**config.mk**
```make
export PLATFORM = asap7
export DESIGN_NAME = spi_boot_master
export DESIGN_NICKNAME = d
export VERILOG_FILES = /design/src/rtl/spi_boot_master.sv
export SDC_FILE = /design/constraint.sdc
export NUM_CORES = 1
export LEC_CHECK = 0
export ABC_AREA = 0
export BUFFER_PORTS_ARGS = -buffer_cell BUFx2_ASAP7_75t_R
export CORE_ASPECT_RATIO = 1.25
export CORE_UTILIZATION = 45
export CORNER = TC
export DETAILED_ROUTE_END_ITERATION = 10
export HOLD_SLACK_MARGIN = 5.0
export PLACE_DENSITY = 0.74
export SLEW_MARGIN = 30
export SYNTH_ARGS = -nofsm -noshare
export SYNTH_HDL_FRONTEND = slang
export SYNTH_SLANG_ARGS = --single-unit
```
**constraint.sdc**
```tcl
# times in ps, capacitances in fF
create_clock -name in_clk -period 520 [get_ports in_clk]
set_input_delay 104 -clock in_clk [delete_from_list [all_inputs] [get_ports in_clk]]
set_output_delay 104 -clock in_clk [all_outputs]
set_load 0.5 [all_outputs]
```
**src/rtl/spi_boot_master.sv**
```systemverilog
// SPI/QPI boot master: serialises one write request at a time (memory write
// or register-0 write) onto SCK/CS/SDO0-3 in SPI mode 0. Write-only.
module spi_boot_master #(
    parameter int unsigned CLK_DIV    = 2,
    parameter int unsigned GAP_CYCLES = 4
) (
    input  logic        in_clk,
    input  logic        in_rst,
    input  logic        in_req_valid_i,
    output logic        out_req_ready_o,
    input  logic        in_req_op_i,
    input  logic [31:0] in_req_addr_i,
    input  logic [31:0] in_req_data_i,
    input  logic        in_quad_en_i,
    output logic        out_spi_clk_o,
    output logic        out_spi_cs_o,
    output logic [1:0]  out_spi_mode_o,
    output logic        out_spi_sdo0_o,
    output logic        out_spi_sdo1_o,
    output logic        out_spi_sdo2_o,
    output logic        out_spi_sdo3_o,
    output logic        out_busy_o,
    output logic        out_done_o
);

    typedef enum logic [2:0] {
        ST_IDLE  = 3'd0,
        ST_SETUP = 3'd1,
        ST_SHIFT = 3'd2,
        ST_HOLD  = 3'd3,
        ST_GAP   = 3'd4
    } state_t;

    localparam logic [7:0]  HALF_RELOAD = 8'(CLK_DIV - 1);
    localparam logic [15:0] GAP_RELOAD  = 16'(GAP_CYCLES - 1);

    state_t      state_r,    state_s;
    logic [7:0]  half_cnt_r, half_cnt_s;
    logic [6:0]  per_cnt_r,  per_cnt_s;
    logic [15:0] gap_cnt_r,  gap_cnt_s;
    logic [71:0] shreg_r,    shreg_s;
    logic        quad_r,     quad_s;
    logic        sck_r,      sck_s;
    logic        cs_r,       cs_s;
    logic [3:0]  sdo_r,      sdo_s;
    logic [1:0]  mode_r,     mode_s;
    logic        busy_r,     busy_s;
    logic        done_r,     done_s;
    logic        ready_r,    ready_s;
    logic        accept_s;

    assign accept_s = in_req_valid_i & ready_r;

    // Next-state and next-output computation for the frame sequencer.
    always_comb begin
        state_s    = state_r;
        half_cnt_s = half_cnt_r;
        per_cnt_s  = per_cnt_r;
        gap_cnt_s  = gap_cnt_r;
        shreg_s    = shreg_r;
        quad_s     = quad_r;
        sck_s      = sck_r;
        cs_s       = cs_r;
        done_s     = 1'b0;

        case (state_r)
            ST_IDLE: begin
                if (accept_s) begin
                    state_s    = ST_SETUP;
                    half_cnt_s = HALF_RELOAD;
                    quad_s     = in_quad_en_i;
                    cs_s       = 1'b0;
                    sck_s      = 1'b0;
                    if (in_req_op_i) begin
                        // Register-0 write: command then low data byte, left-aligned.
                        shreg_s   = {8'h01, in_req_data_i[7:0], 56'h0};
                        per_cnt_s = in_quad_en_i ? 7'd4 : 7'd16;
                    end else begin
                        shreg_s   = {8'h02, in_req_addr_i, in_req_data_i};
                        per_cnt_s = in_quad_en_i ? 7'd18 : 7'd72;
                    end
                end else begin
                    state_s = ST_IDLE;
                end
            end
            ST_SETUP: begin
                if (half_cnt_r == 8'd0) begin
                    state_s    = ST_SHIFT;
                    sck_s      = 1'b1;
                    half_cnt_s = HALF_RELOAD;
                end else begin
                    half_cnt_s = half_cnt_r - 8'd1;
                end
            end
            ST_SHIFT: begin
                if (half_cnt_r == 8'd0) begin
                    half_cnt_s = HALF_RELOAD;
                    if (sck_r) begin
                        // Falling edge: advance data so it is stable before the next rise.
                        sck_s   = 1'b0;
                        shreg_s = quad_r ? {shreg_r[67:0], 4'h0} : {shreg_r[70:0], 1'b0};
                    end else if (per_cnt_r == 7'd1) begin
                        state_s = ST_HOLD;
                    end else begin
                        sck_s     = 1'b1;
                        per_cnt_s = per_cnt_r - 7'd1;
                    end
                end else begin
                    half_cnt_s = half_cnt_r - 8'd1;
                end
            end
            ST_HOLD: begin
                if (half_cnt_r == 8'd0) begin
                    state_s   = ST_GAP;
                    cs_s      = 1'b1;
                    done_s    = 1'b1;
                    gap_cnt_s = GAP_RELOAD;
                end else begin
                    half_cnt_s = half_cnt_r - 8'd1;
                end
            end
            ST_GAP: begin
                if (gap_cnt_r == 16'd0) begin
                    state_s = ST_IDLE;
                end else begin
                    gap_cnt_s = gap_cnt_r - 16'd1;
                end
            end
            default: begin
                state_s = ST_IDLE;
                cs_s    = 1'b1;
                sck_s   = 1'b0;
            end
        endcase

        busy_s  = (state_s != ST_IDLE);
        ready_s = (state_s == ST_IDLE);
        if (!cs_s && quad_s) begin
            mode_s = 2'b01;
        end else begin
            mode_s = 2'b00;
        end
        if (cs_s) begin
            sdo_s = 4'h0;
        end else if (quad_s) begin
            sdo_s = shreg_s[71:68];
        end else begin
            sdo_s = {3'b000, shreg_s[71]};
        end
    end

    // State and output registers; reset raises CS at once and abandons any frame.
    always_ff @(posedge in_clk or posedge in_rst) begin
        if (in_rst) begin
            state_r    <= ST_IDLE;
            half_cnt_r <= 8'd0;
            per_cnt_r  <= 7'd0;
            gap_cnt_r  <= 16'd0;
            shreg_r    <= 72'h0;
            quad_r     <= 1'b0;
            sck_r      <= 1'b0;
            cs_r       <= 1'b1;
            sdo_r      <= 4'h0;
            mode_r     <= 2'b00;
            busy_r     <= 1'b0;
            done_r     <= 1'b0;
            ready_r    <= 1'b1;
        end else begin
            state_r    <= state_s;
            half_cnt_r <= half_cnt_s;
            per_cnt_r  <= per_cnt_s;
            gap_cnt_r  <= gap_cnt_s;
            shreg_r    <= shreg_s;
            quad_r     <= quad_s;
            sck_r      <= sck_s;
            cs_r       <= cs_s;
            sdo_r      <= sdo_s;
            mode_r     <= mode_s;
            busy_r     <= busy_s;
            done_r     <= done_s;
            ready_r    <= ready_s;
        end
    end

    assign out_req_ready_o = ready_r;
    assign out_spi_clk_o   = sck_r;
    assign out_spi_cs_o    = cs_r;
    assign out_spi_mode_o  = mode_r;
    assign out_spi_sdo0_o  = sdo_r[0];
    assign out_spi_sdo1_o  = sdo_r[1];
    assign out_spi_sdo2_o  = sdo_r[2];
    assign out_spi_sdo3_o  = sdo_r[3];
    assign out_busy_o      = busy_r;
    assign out_done_o      = done_r;

endmodule

```
==> results of run 1 <==
synth_stat cells, types with 2 or more instances:
cell type / n / area [sq um]
AND2x2: 32 / 2.80
AND2x4: 2 / 0.292
AND3x1: 15 / 1.31
AND4x1: 12 / 1.22
AND4x2: 4 / 0.467
AND5x1: 2 / 0.233
AO21x1: 77 / 6.74
AO221x1: 63 / 9.19
AO22x1: 6 / 0.787
AO31x2: 2 / 0.467
AO32x1: 22 / 2.57
AOI211x1: 4 / 0.700
AOI21x1: 12 / 1.40
AOI22x1: 2 / 0.292
BUFx2: 53 / 3.86
BUFx3: 4 / 0.350
BUFx6f: 2 / 0.292
DFFASRHQNx1: 117 / 44.4
INVx1: 107 / 4.68
NAND2x1: 31 / 2.71
NAND3x1: 3 / 0.481
NOR2x1: 68 / 5.95
OA211x2: 5 / 0.583
OA21x2: 75 / 7.65
OAI21x1: 6 / 0.700
OAI22x1: 5 / 0.729
OR2x2: 5 / 0.437
OR3x1: 17 / 1.49
XNOR2x2: 2 / 0.321
per-layer routing:
layer | GRT usage (%) | part of all wire, % | vias up
M2 | 19.3 | 36 | 4313
M4 | 2.20 | 9.0 | 70
M7 | 0 | 0 | -
M6 | 0 | 0 | 0
M5 | 2.54 | 3.6 | 0
M3 | 17.4 | 51 | 470
M1 | - | - | 2903
worst max-delay path: stages, from the launching register on:
cell and delay (ps):
DFFASRHQNx1 74, AND4x1 70, AND5x1 56, NOR2x1 44
NOR2x2 62, BUFx6f 46, OA21x2 34
through the flow:
stage	setup WS (ps)	cell area [sq um]
after floorplan	191	110
final	93.3	121
after detailed placement	108	116
after global placement	113	116
after CTS	105	121
after global routing	79.7	121
path summary, 6_finish.rpt:
path / start / end / slack, ps / depth (start not counted)
setup / recovery: half_cnt_r[0] / shreg_r[54] / 93 / 6
hold / removal: in_req_data_i[0] / shreg_r[0] / 50 / 2
setup reg to reg: half_cnt_r[0] / shreg_r[54] / 93 / 6
hold reg to reg: half_cnt_r[7] / half_cnt_r[7] / 54 / 1
max in group asynchronous: in_rst / shreg_r[53] / 356 / 3
min in group asynchronous: in_rst / per_cnt_r[2] / 54 / 2
power groups by stage:
| stage | clock, mW | combinational (mW) | sequential [mW] |
|---|---|---|---|
| after CTS | 0.309 | 0.0264 | 0.153 |
| final | 0.307 | 0.0267 | 0.153 |
| after global placement | 0 | 0.0264 | 0.156 |
| after floorplan | 0 | 0.0145 | 0.156 |
| after detailed placement | 0 | 0.0264 | 0.156 |
| after global routing | 0.319 | 0.0283 | 0.152 |
kinds of logic after synthesis:
family	after synthesis	share of synthesized area (%)
simple gates	197	17.4
flops	117	42.3
other cells	2	0.0835
buf+inv	168	8.99
compound gates	281	30.7
xor+xnor	3	0.459
area by class of cell:
cell class                      instances  share of cell area [%]
Multi-Input combinational cell        481                    42.1
Sequential cell                       117                    36.7
Timing Repair Buffer                   86                    5.53
Tie cell                              118                    4.27
Clock buffer                           25                    4.04
Inverter                              108                    3.99
Tap cell                              124                    2.99
Clock inverter                          5                   0.338
sequential cells by signal, indices dropped and copies added, names as in the netlist, 3 cells and up:
| register | cells |
|---|---|
| half_cnt_r | 8 |
| shreg_r | 72 |
| gap_cnt_r | 16 |
| state_r | 3 |
| per_cnt_r | 7 |
| sdo_r | 4 |
==> out/qor.yml, run 1 <==
final_layout:
  fillers: 1229
  multi_input_area_sq_um: 50.9
  fin_nets: 998
  area_delta_synth_final_pct: 15.3
  final_cell_count_no_fill: 1064
  regArea_sq_um: 44.4
  drive_gt1_share_pct: 26.7
  n_antenna_cell: 0
  utilization_pct: 53.0
  layout_common_cells: "117 x DFFASRHQNx1, 117 x TIEHIx1, 106 x INVx1"
sta:
  slew_viol_final: 0
  holdWs_ps: 50.2
  clock.fmax_mhz: 2340
  worst_pin_slew_ps: 206
  hold_violations: 0
  min_period_over_period_pct: 82.1
  setup_viol_count_final: 0
  min_period_ps: 427
  slew_headroom_pct: 35.7
  setup_tns_ps: 0
  finalClockSkew_ps: 5.94
  rsz0062_at_grt: "no"
floorplan:
  die_h_um: 19.1
  dieWidth_um: 15.6
  dieArea_sq_um: 298
  boundaryPins: 80
  start_util_pct: 46.0
  coreArea_sq_um: 228
  std_cell_rows: 62
route:
  via_count: 7756
  routed-wl-m4_um: 187
  routed_via_density: 7.29
  wire_per_inst_um: 1.95
  wl_m2_um: 747
  drtIter0Drc: 231
  drc: 0
  m3WireLength_um: 1070
  ant_nets: 0
  dr.pass1.iters: 4
  wl_um: 2080
synthesis:
  ys_seq_area_share_pct: 42.3
  ys_ff_latch: 117
  synth_top_flop_cell: "DFFASRHQNx1"
  synth_area_sq_um: 105
  ys_warn_count: 1
  synth.distinct_cells: 42
  avgSynthCellArea_sq_um: 0.136
  async_reset_ff_share_pct: 100
  syn_inst: 768
clock_network:
  cts_hold_buf: 0
  h-tree-depth: 4
  clockBufferDepth: 2
  path_clk_slew_ps: 14
  post-cts-setup-buffers: 0
  clock_sinks: 117
  cts_tree: "done"
  cts_buffers: 17
  clk_latency_ps: 84
  root_buffer: "BUFx4"
  post_cts_resized: 0
pwr:
  power.net_switching_mw: 0.128
  power_frac_clock_pct: 63.1
  pwr-share-comb_pct: 5.5
  vdd_drop_max_v: 0.00202
  powerDensity_nw_per_um2: 4020
  p_sw_share_pct: 26.3
  p_leak_nw: 99.7
  p_int_mw: 0.358
  p_seq_share_pct: 31.4
  finalPower_mw: 0.486
worst_setup_path:
  end_kind: "flop"
  crit_required_ps: 583
  path_max_fanout: 36
  cp-start-kind: "flop"
  crit_type: "reg -> reg"
  cp.arrival_ps: 490
global_route:
  grt_pass1_wl_um: 3330
  track_usage_pct: 8.48
  grt-ovfl-total: 0
  grt_pass1_vias: 7007
  grt_max_degree: 105
placed_design:
  gp_congestion: 0.547
  portBuffers: 78
  hpwl_um: 1400
  dp.cells: 1034
outcome:
  outcome: "finished, final reports clean"
run:
  maxCapViolCount: 0
worst_hold_path:
  hold_path_class: "in -> reg"
Note: power is estimated with default switching activity, not from simulation.
==> inputs of run 2 (changes only) <==
--- a/config.mk
+++ b/config.mk
@@ -12,7 +12,7 @@
 export CORNER = TC
 export DETAILED_ROUTE_END_ITERATION = 10
 export HOLD_SLACK_MARGIN = 5.0
-export PLACE_DENSITY = 0.74
+export PLACE_DENSITY = 0.71
 export SLEW_MARGIN = 30
 export SYNTH_ARGS = -nofsm -noshare
 export SYNTH_HDL_FRONTEND = slang
==> constraint.sdc (replaced) <==
# times in ps, capacitances in fF
create_clock -name in_clk -period 415 [get_ports in_clk]
set_input_delay 83 -clock in_clk [delete_from_list [all_inputs] [get_ports in_clk]]
set_output_delay 83 -clock in_clk [all_outputs]
set_load 0.5 [all_outputs]
==> run 2 against run 1 <==
Effect of this change:
- cell count up 1.0%
- first-iteration DRC count up 83%
- global-route usage up 0.13 points
- non-clock buffer count up 9
- hold slack worse by 33 ps
- clock-buffer cell count down 4
- register-to-register slack worse by 48 ps
- core utilization up 0.29 points
- routed wire length about the same
- critical path type unchanged
- critical endpoint is now shreg_r[20]
==> out/qor.yml, run 2 (same netlist as run 1, synthesis figures left out) <==
floorplan:
  die_h_um: 19.1
  coreArea_sq_um: 228
  dieArea_sq_um: 298
  std_cell_rows: 62
  dieWidth_um: 15.6
  start_util_pct: 46.0
  boundaryPins: 80
clock_network:
  cts_hold_buf: 0
  clockBufferDepth: 2
  post-cts-setup-buffers: 0
  root_buffer: "BUFx4"
  clk_latency_ps: 84
  h-tree-depth: 4
  cts_buffers: 17
  cts_tree: "done"
  path_clk_slew_ps: 14
  post_cts_resized: 0
  clock_sinks: 117
final_layout:
  layout_common_cells: "117 x DFFASRHQNx1, 117 x TIEHIx1, 106 x INVx1"
  reg.largest.list: "shreg_r (72), gap_cnt_r (16), half_cnt_r (8)"
  fin_nets: 1007
  area_delta_synth_final_pct: 16.0
  postLayoutCellArea_sq_um: 121
  fillers: 1245
  largest_register_ffs: 72
  n_antenna_cell: 0
  final_cell_count_no_fill: 1075
  drive_gt1_share_pct: 27.5
  regMostFlops: "shreg_r"
sta:
  setup_viol_count_final: 0
  rsz0062_at_grt: "no"
  finalClockSkew_ps: 5.38
  min_period_over_period_pct: 89.1
  slew_viol_final: 0
  holdWs_ps: 17.1
  slew_headroom_pct: 46.6
  worst_pin_slew_ps: 171
  min_period_ps: 370
  setup_tns_ps: 0
  hold_violations: 0
  clock.fmax_mhz: 2700
route:
  via_count: 7676
  ant_nets: 0
  dr.pass1.iters: 4
  drc: 0
  routed_via_density: 7.14
  drtIter0Drc: 422
  wl_um: 2080
  wire_per_inst_um: 1.93
global_route:
  grt-ovfl-total: 0
  grt_pass1_wl_um: 3380
  grt_pass1_vias: 7090
  grt_util_m4_pct: 2.08
  grt_max_degree: 136
  track_usage_pct: 8.61
  grt.m2_usage_pct: 19.4
  grtUsagem3_pct: 18.0
  busiest_layer: "M2"
placed_design:
  place_area_sq_um: 117
  dp.cells: 1043
  portBuffers: 78
  gp_congestion: 0.560
  hpwl_um: 1400
pwr:
  p_leak_nw: 102
  p_seq_share_pct: 33.2
  powerDensity_nw_per_um2: 4740
  pwr-share-comb_pct: 5.8
  power_frac_clock_pct: 61.0
  p_int_mw: 0.406
  vdd_drop_max_v: 0.00184
  p_sw_share_pct: 29.5
  power.net_switching_mw: 0.170
run:
  maxCapViolCount: 0
worst_setup_path:
  reg2regPathDepth: 6
  crit_type: "reg -> reg"
  crit_required_ps: 478
  path_max_fanout: 28
  cp.arrival_ps: 432
  cp-start-kind: "flop"
  end_kind: "flop"
outcome:
  outcome: "finished, final reports clean"
worst_hold_path:
  hold_path_class: "in -> async"
run 2: changes by cell type in the layout (fill, tap and decap cells not counted):
cell | before | now
INVx3 | 4 | 6
BUFx3 | 3 | 11
BUFx2 | 78 | 80
INVx4 | 1 | 4
BUFx24 | 0 | 1
INVx5 | 1 | 2
BUFx8 | 4 | 1
BUFx10 | 20 | 17
run 2: final timing paths:
check / startpoint / end / slack, ps
min in group in_clk: in_req_data_i[0] / shreg_r[0] / 29
max in group asynchronous: in_rst / shreg_r[33] / 289
setup reg to reg: state_r[0] / shreg_r[20] / 45
hold / removal: in_rst / shreg_r[1] / 17
setup / recovery: state_r[0] / shreg_r[20] / 45
hold reg to reg: half_cnt_r[7] / half_cnt_r[7] / 55
run 2: metal layers:
metal / share of wire (%) / wire length (um)
M6: 0 / 0
M4: 8.1 / 168
M5: 3.0 / 63
M2: 36 / 754
M3: 53 / 1090
M7: 0 / 0
run 2: critical path: stages, from the launching register on:
cell and delay, ps:
DFFASRHQNx1 85, AND2x4 38, AND4x1 66, AND2x2 57
BUFx6f 38, AO221x1 35, OA21x2 23
run 2: through the flow:
step	total power [mW]	util, %	worst slack (ps)
CTS	0.581	53.3	47.9
floorplan	0.214	-	87.8
finish	0.576	53.3	45.3
global route	0.595	53.3	31.6
global placement	0.229	51.2	51.3
detailed placement	0.229	51.2	45.7
run 2: cell type report:
| cell class | count | area [sq um] | share of cell area [%] |
|---|---|---|---|
| clock buffer | 21 | 3.89 | 3.20 |
| clock inverter | 11 | 0.919 | 0.756 |
| inverter | 108 | 4.83 | 3.97 |
| multi-input combinational | 481 | 50.9 | 41.9 |
| sequential | 117 | 44.4 | 36.5 |
| tap | 124 | 3.62 | 2.98 |
| tie | 118 | 5.16 | 4.25 |
| timing repair buffer | 95 | 7.81 | 6.43 |
run 2: power by group through the flow:
stage / combinational (mW) / clock (mW) / sequential [mW]
after floorplan: 0.0182 / 0 / 0.196
after global placement: 0.0333 / 0 / 0.196
after detailed placement: 0.0332 / 0 / 0.196
after CTS: 0.0333 / 0.356 / 0.191
after global routing: 0.0359 / 0.368 / 0.191
final: 0.0333 / 0.351 / 0.191
==> inputs of run 3 (changes only) <==
--- a/config.mk
+++ b/config.mk
@@ -8,8 +8,10 @@
 export ABC_AREA = 0
 export BUFFER_PORTS_ARGS = -buffer_cell BUFx2_ASAP7_75t_R
 export CORE_ASPECT_RATIO = 1.25
+export CORE_MARGIN = 1
 export CORE_UTILIZATION = 45
 export CORNER = TC
+export CTS_BUF_LIST = BUFx16f_ASAP7_75t_R
 export DETAILED_ROUTE_END_ITERATION = 10
 export HOLD_SLACK_MARGIN = 5.0
 export PLACE_DENSITY = 0.71
==> run 3 against run 2 <==
Effect of this change:
- the run now ends with slew limit unresolved
- core utilization up 0.77 points
- register-to-register slack is essentially flat
- cell count is the same
- sequential power is essentially flat
- critical path type unchanged
- critical endpoint unchanged
==> out/qor.yml, run 3 (same netlist as run 1, synthesis figures left out) <==
route:
  dr.pass1.iters: 4
  drtIter0Drc: 423
  routed_via_density: 7.20
  ant_nets: 0
  m3WireLength_um: 1100
  wl_m2_um: 769
  wl_um: 2090
  drc: 0
  routed-wl-m4_um: 165
  wire_per_inst_um: 1.95
  via_count: 7739
clock_network:
  cts_buffers: 17
  path_clk_slew_ps: 11
  clk_latency_ps: 60
  clock_sinks: 117
  root_buffer: "BUFx16f"
  cts_hold_buf: 0
  post_cts_resized: 0
  h-tree-depth: 4
  clockBufferDepth: 2
  post-cts-setup-buffers: 0
  cts_tree: "done"
final_layout:
  final_cell_count_no_fill: 1075
  largest_register_ffs: 72
  fin_nets: 1007
  multi_input_area_sq_um: 50.9
  layout_common_cells: "117 x DFFASRHQNx1, 117 x TIEHIx1, 108 x INVx1"
  area_delta_synth_final_pct: 17.6
  n_antenna_cell: 0
  regMostFlops: "shreg_r"
  drive_gt1_share_pct: 27.3
  fillers: 1241
  reg.largest.list: "shreg_r (72), gap_cnt_r (16), half_cnt_r (8)"
  regArea_sq_um: 44.4
worst_setup_path:
  cp_slowest_cell: "DFFASRHQNx1"
  path_max_fanout: 28
  cp.arrival_ps: 407
  crit_type: "reg -> reg"
  slowest_delay_ps: 84
  cp-start-kind: "flop"
  crit_required_ps: 452
  end_kind: "flop"
  crit_chain: "AND2x4, AND4x1, AND2x2, BUFx6f, AO221x1, OA21x2"
worst_hold_path:
  hold_path_class: "in -> async"
sta:
  worst_pin_slew_ps: 373
  finalClockSkew_ps: 6.39
  min_period_ps: 370
  hold_violations: 0
  slew_headroom_pct: -16.7
  setup_viol_count_final: 0
  clock.fmax_mhz: 2710
  rsz0062_at_grt: "no"
  min_period_over_period_pct: 89.0
  slew_viol_final: 56
  setup_tns_ps: 0
placed_design:
  hpwl_um: 1400
  portBuffers: 78
  dp.cells: 1043
  gp_congestion: 0.560
global_route:
  track_usage_pct: 8.63
  grt-ovfl-total: 0
  grt_pass1_wl_um: 3380
  grt_max_degree: 136
  grt_pass1_vias: 7094
pwr:
  vdd_drop_max_v: 0.00310
  p_sw_share_pct: 27.9
  powerDensity_nw_per_um2: 5590
  p_seq_share_pct: 27.8
  power.net_switching_mw: 0.193
  pwr-share-comb_pct: 4.8
  power_frac_clock_pct: 67.3
  p_int_mw: 0.497
  p_leak_nw: 105
run:
  maxCapViolCount: 0
floorplan:
  start_util_pct: 46.0
  coreArea_sq_um: 228
  boundaryPins: 80
  dieArea_sq_um: 298
  die_h_um: 19.1
  std_cell_rows: 62
  dieWidth_um: 15.6
outcome:
  outcome: "finished with violations"
  violations: "slew limit"
## run 3: layout make-up
class	count	area share, %
multi-input cells	481	41.3
clock inverters	15	0.911
tie cells	118	4.19
inverters	108	3.92
repair buffers	95	6.34
clock buffers	17	4.42
well taps	124	2.93
flip-flops and latches	117	36.0
## run 3: path summary, 6_finish.rpt
path	slack, ps	depth (start not counted)	to	start
max reg2reg	45	6	shreg_r[20]	state_r[0]
min in group in_clk	54	2	shreg_r[0]	in_req_data_i[0]
max in group asynchronous	265	3	shreg_r[33]	in_rst
min	43	2	shreg_r[1]	in_rst
max	45	6	shreg_r[20]	state_r[0]
min reg2reg	55	1	half_cnt_r[7]	half_cnt_r[7]
## run 3: critical path: cells and delay by family, from the launching register on
| family | cells | cell delay [ps] |
|---|---|---|
| and+or+nand+nor | 3 | 162 |
| AOI/OAI and AO/OA | 2 | 58 |
| DFF | 1 | 84 |
| buffers and inverters | 1 | 39 |
## run 3: power groups by stage
stage,logic [mW],registers (mW),clock network (mW)
after floorplan,0.0182,0.196,0
after global placement,0.0333,0.196,0
after detailed placement,0.0332,0.196,0
after CTS,0.0333,0.192,0.469
after global routing,0.0359,0.192,0.481
final,0.0333,0.192,0.464
## run 3: per-layer routing
metal	share of wire (%)	vias up	global-route usage, %
M6	0	0	0
M5	2.8	0	2.53
M4	7.9	61	2.12
M3	52	403	18.0
M7	0	-	0
M2	37	4352	19.5
M1	-	2923	-
## run 3: metrics by stage
stage | hold WS, ps | area [sq um] | total power [mW] | utilization, % | setup slack [ps]
after floorplan | 52.6 | 110 | 0.214 | - | 87.8
after global placement | 55.9 | 117 | 0.229 | 51.2 | 51.3
after detailed placement | 55.6 | 117 | 0.229 | 51.2 | 45.7
after CTS | 44.1 | 123 | 0.694 | 54.1 | 46.9
after global routing | 46.2 | 123 | 0.708 | 54.1 | 32.3
final | 43.0 | 123 | 0.689 | 54.1 | 45.5
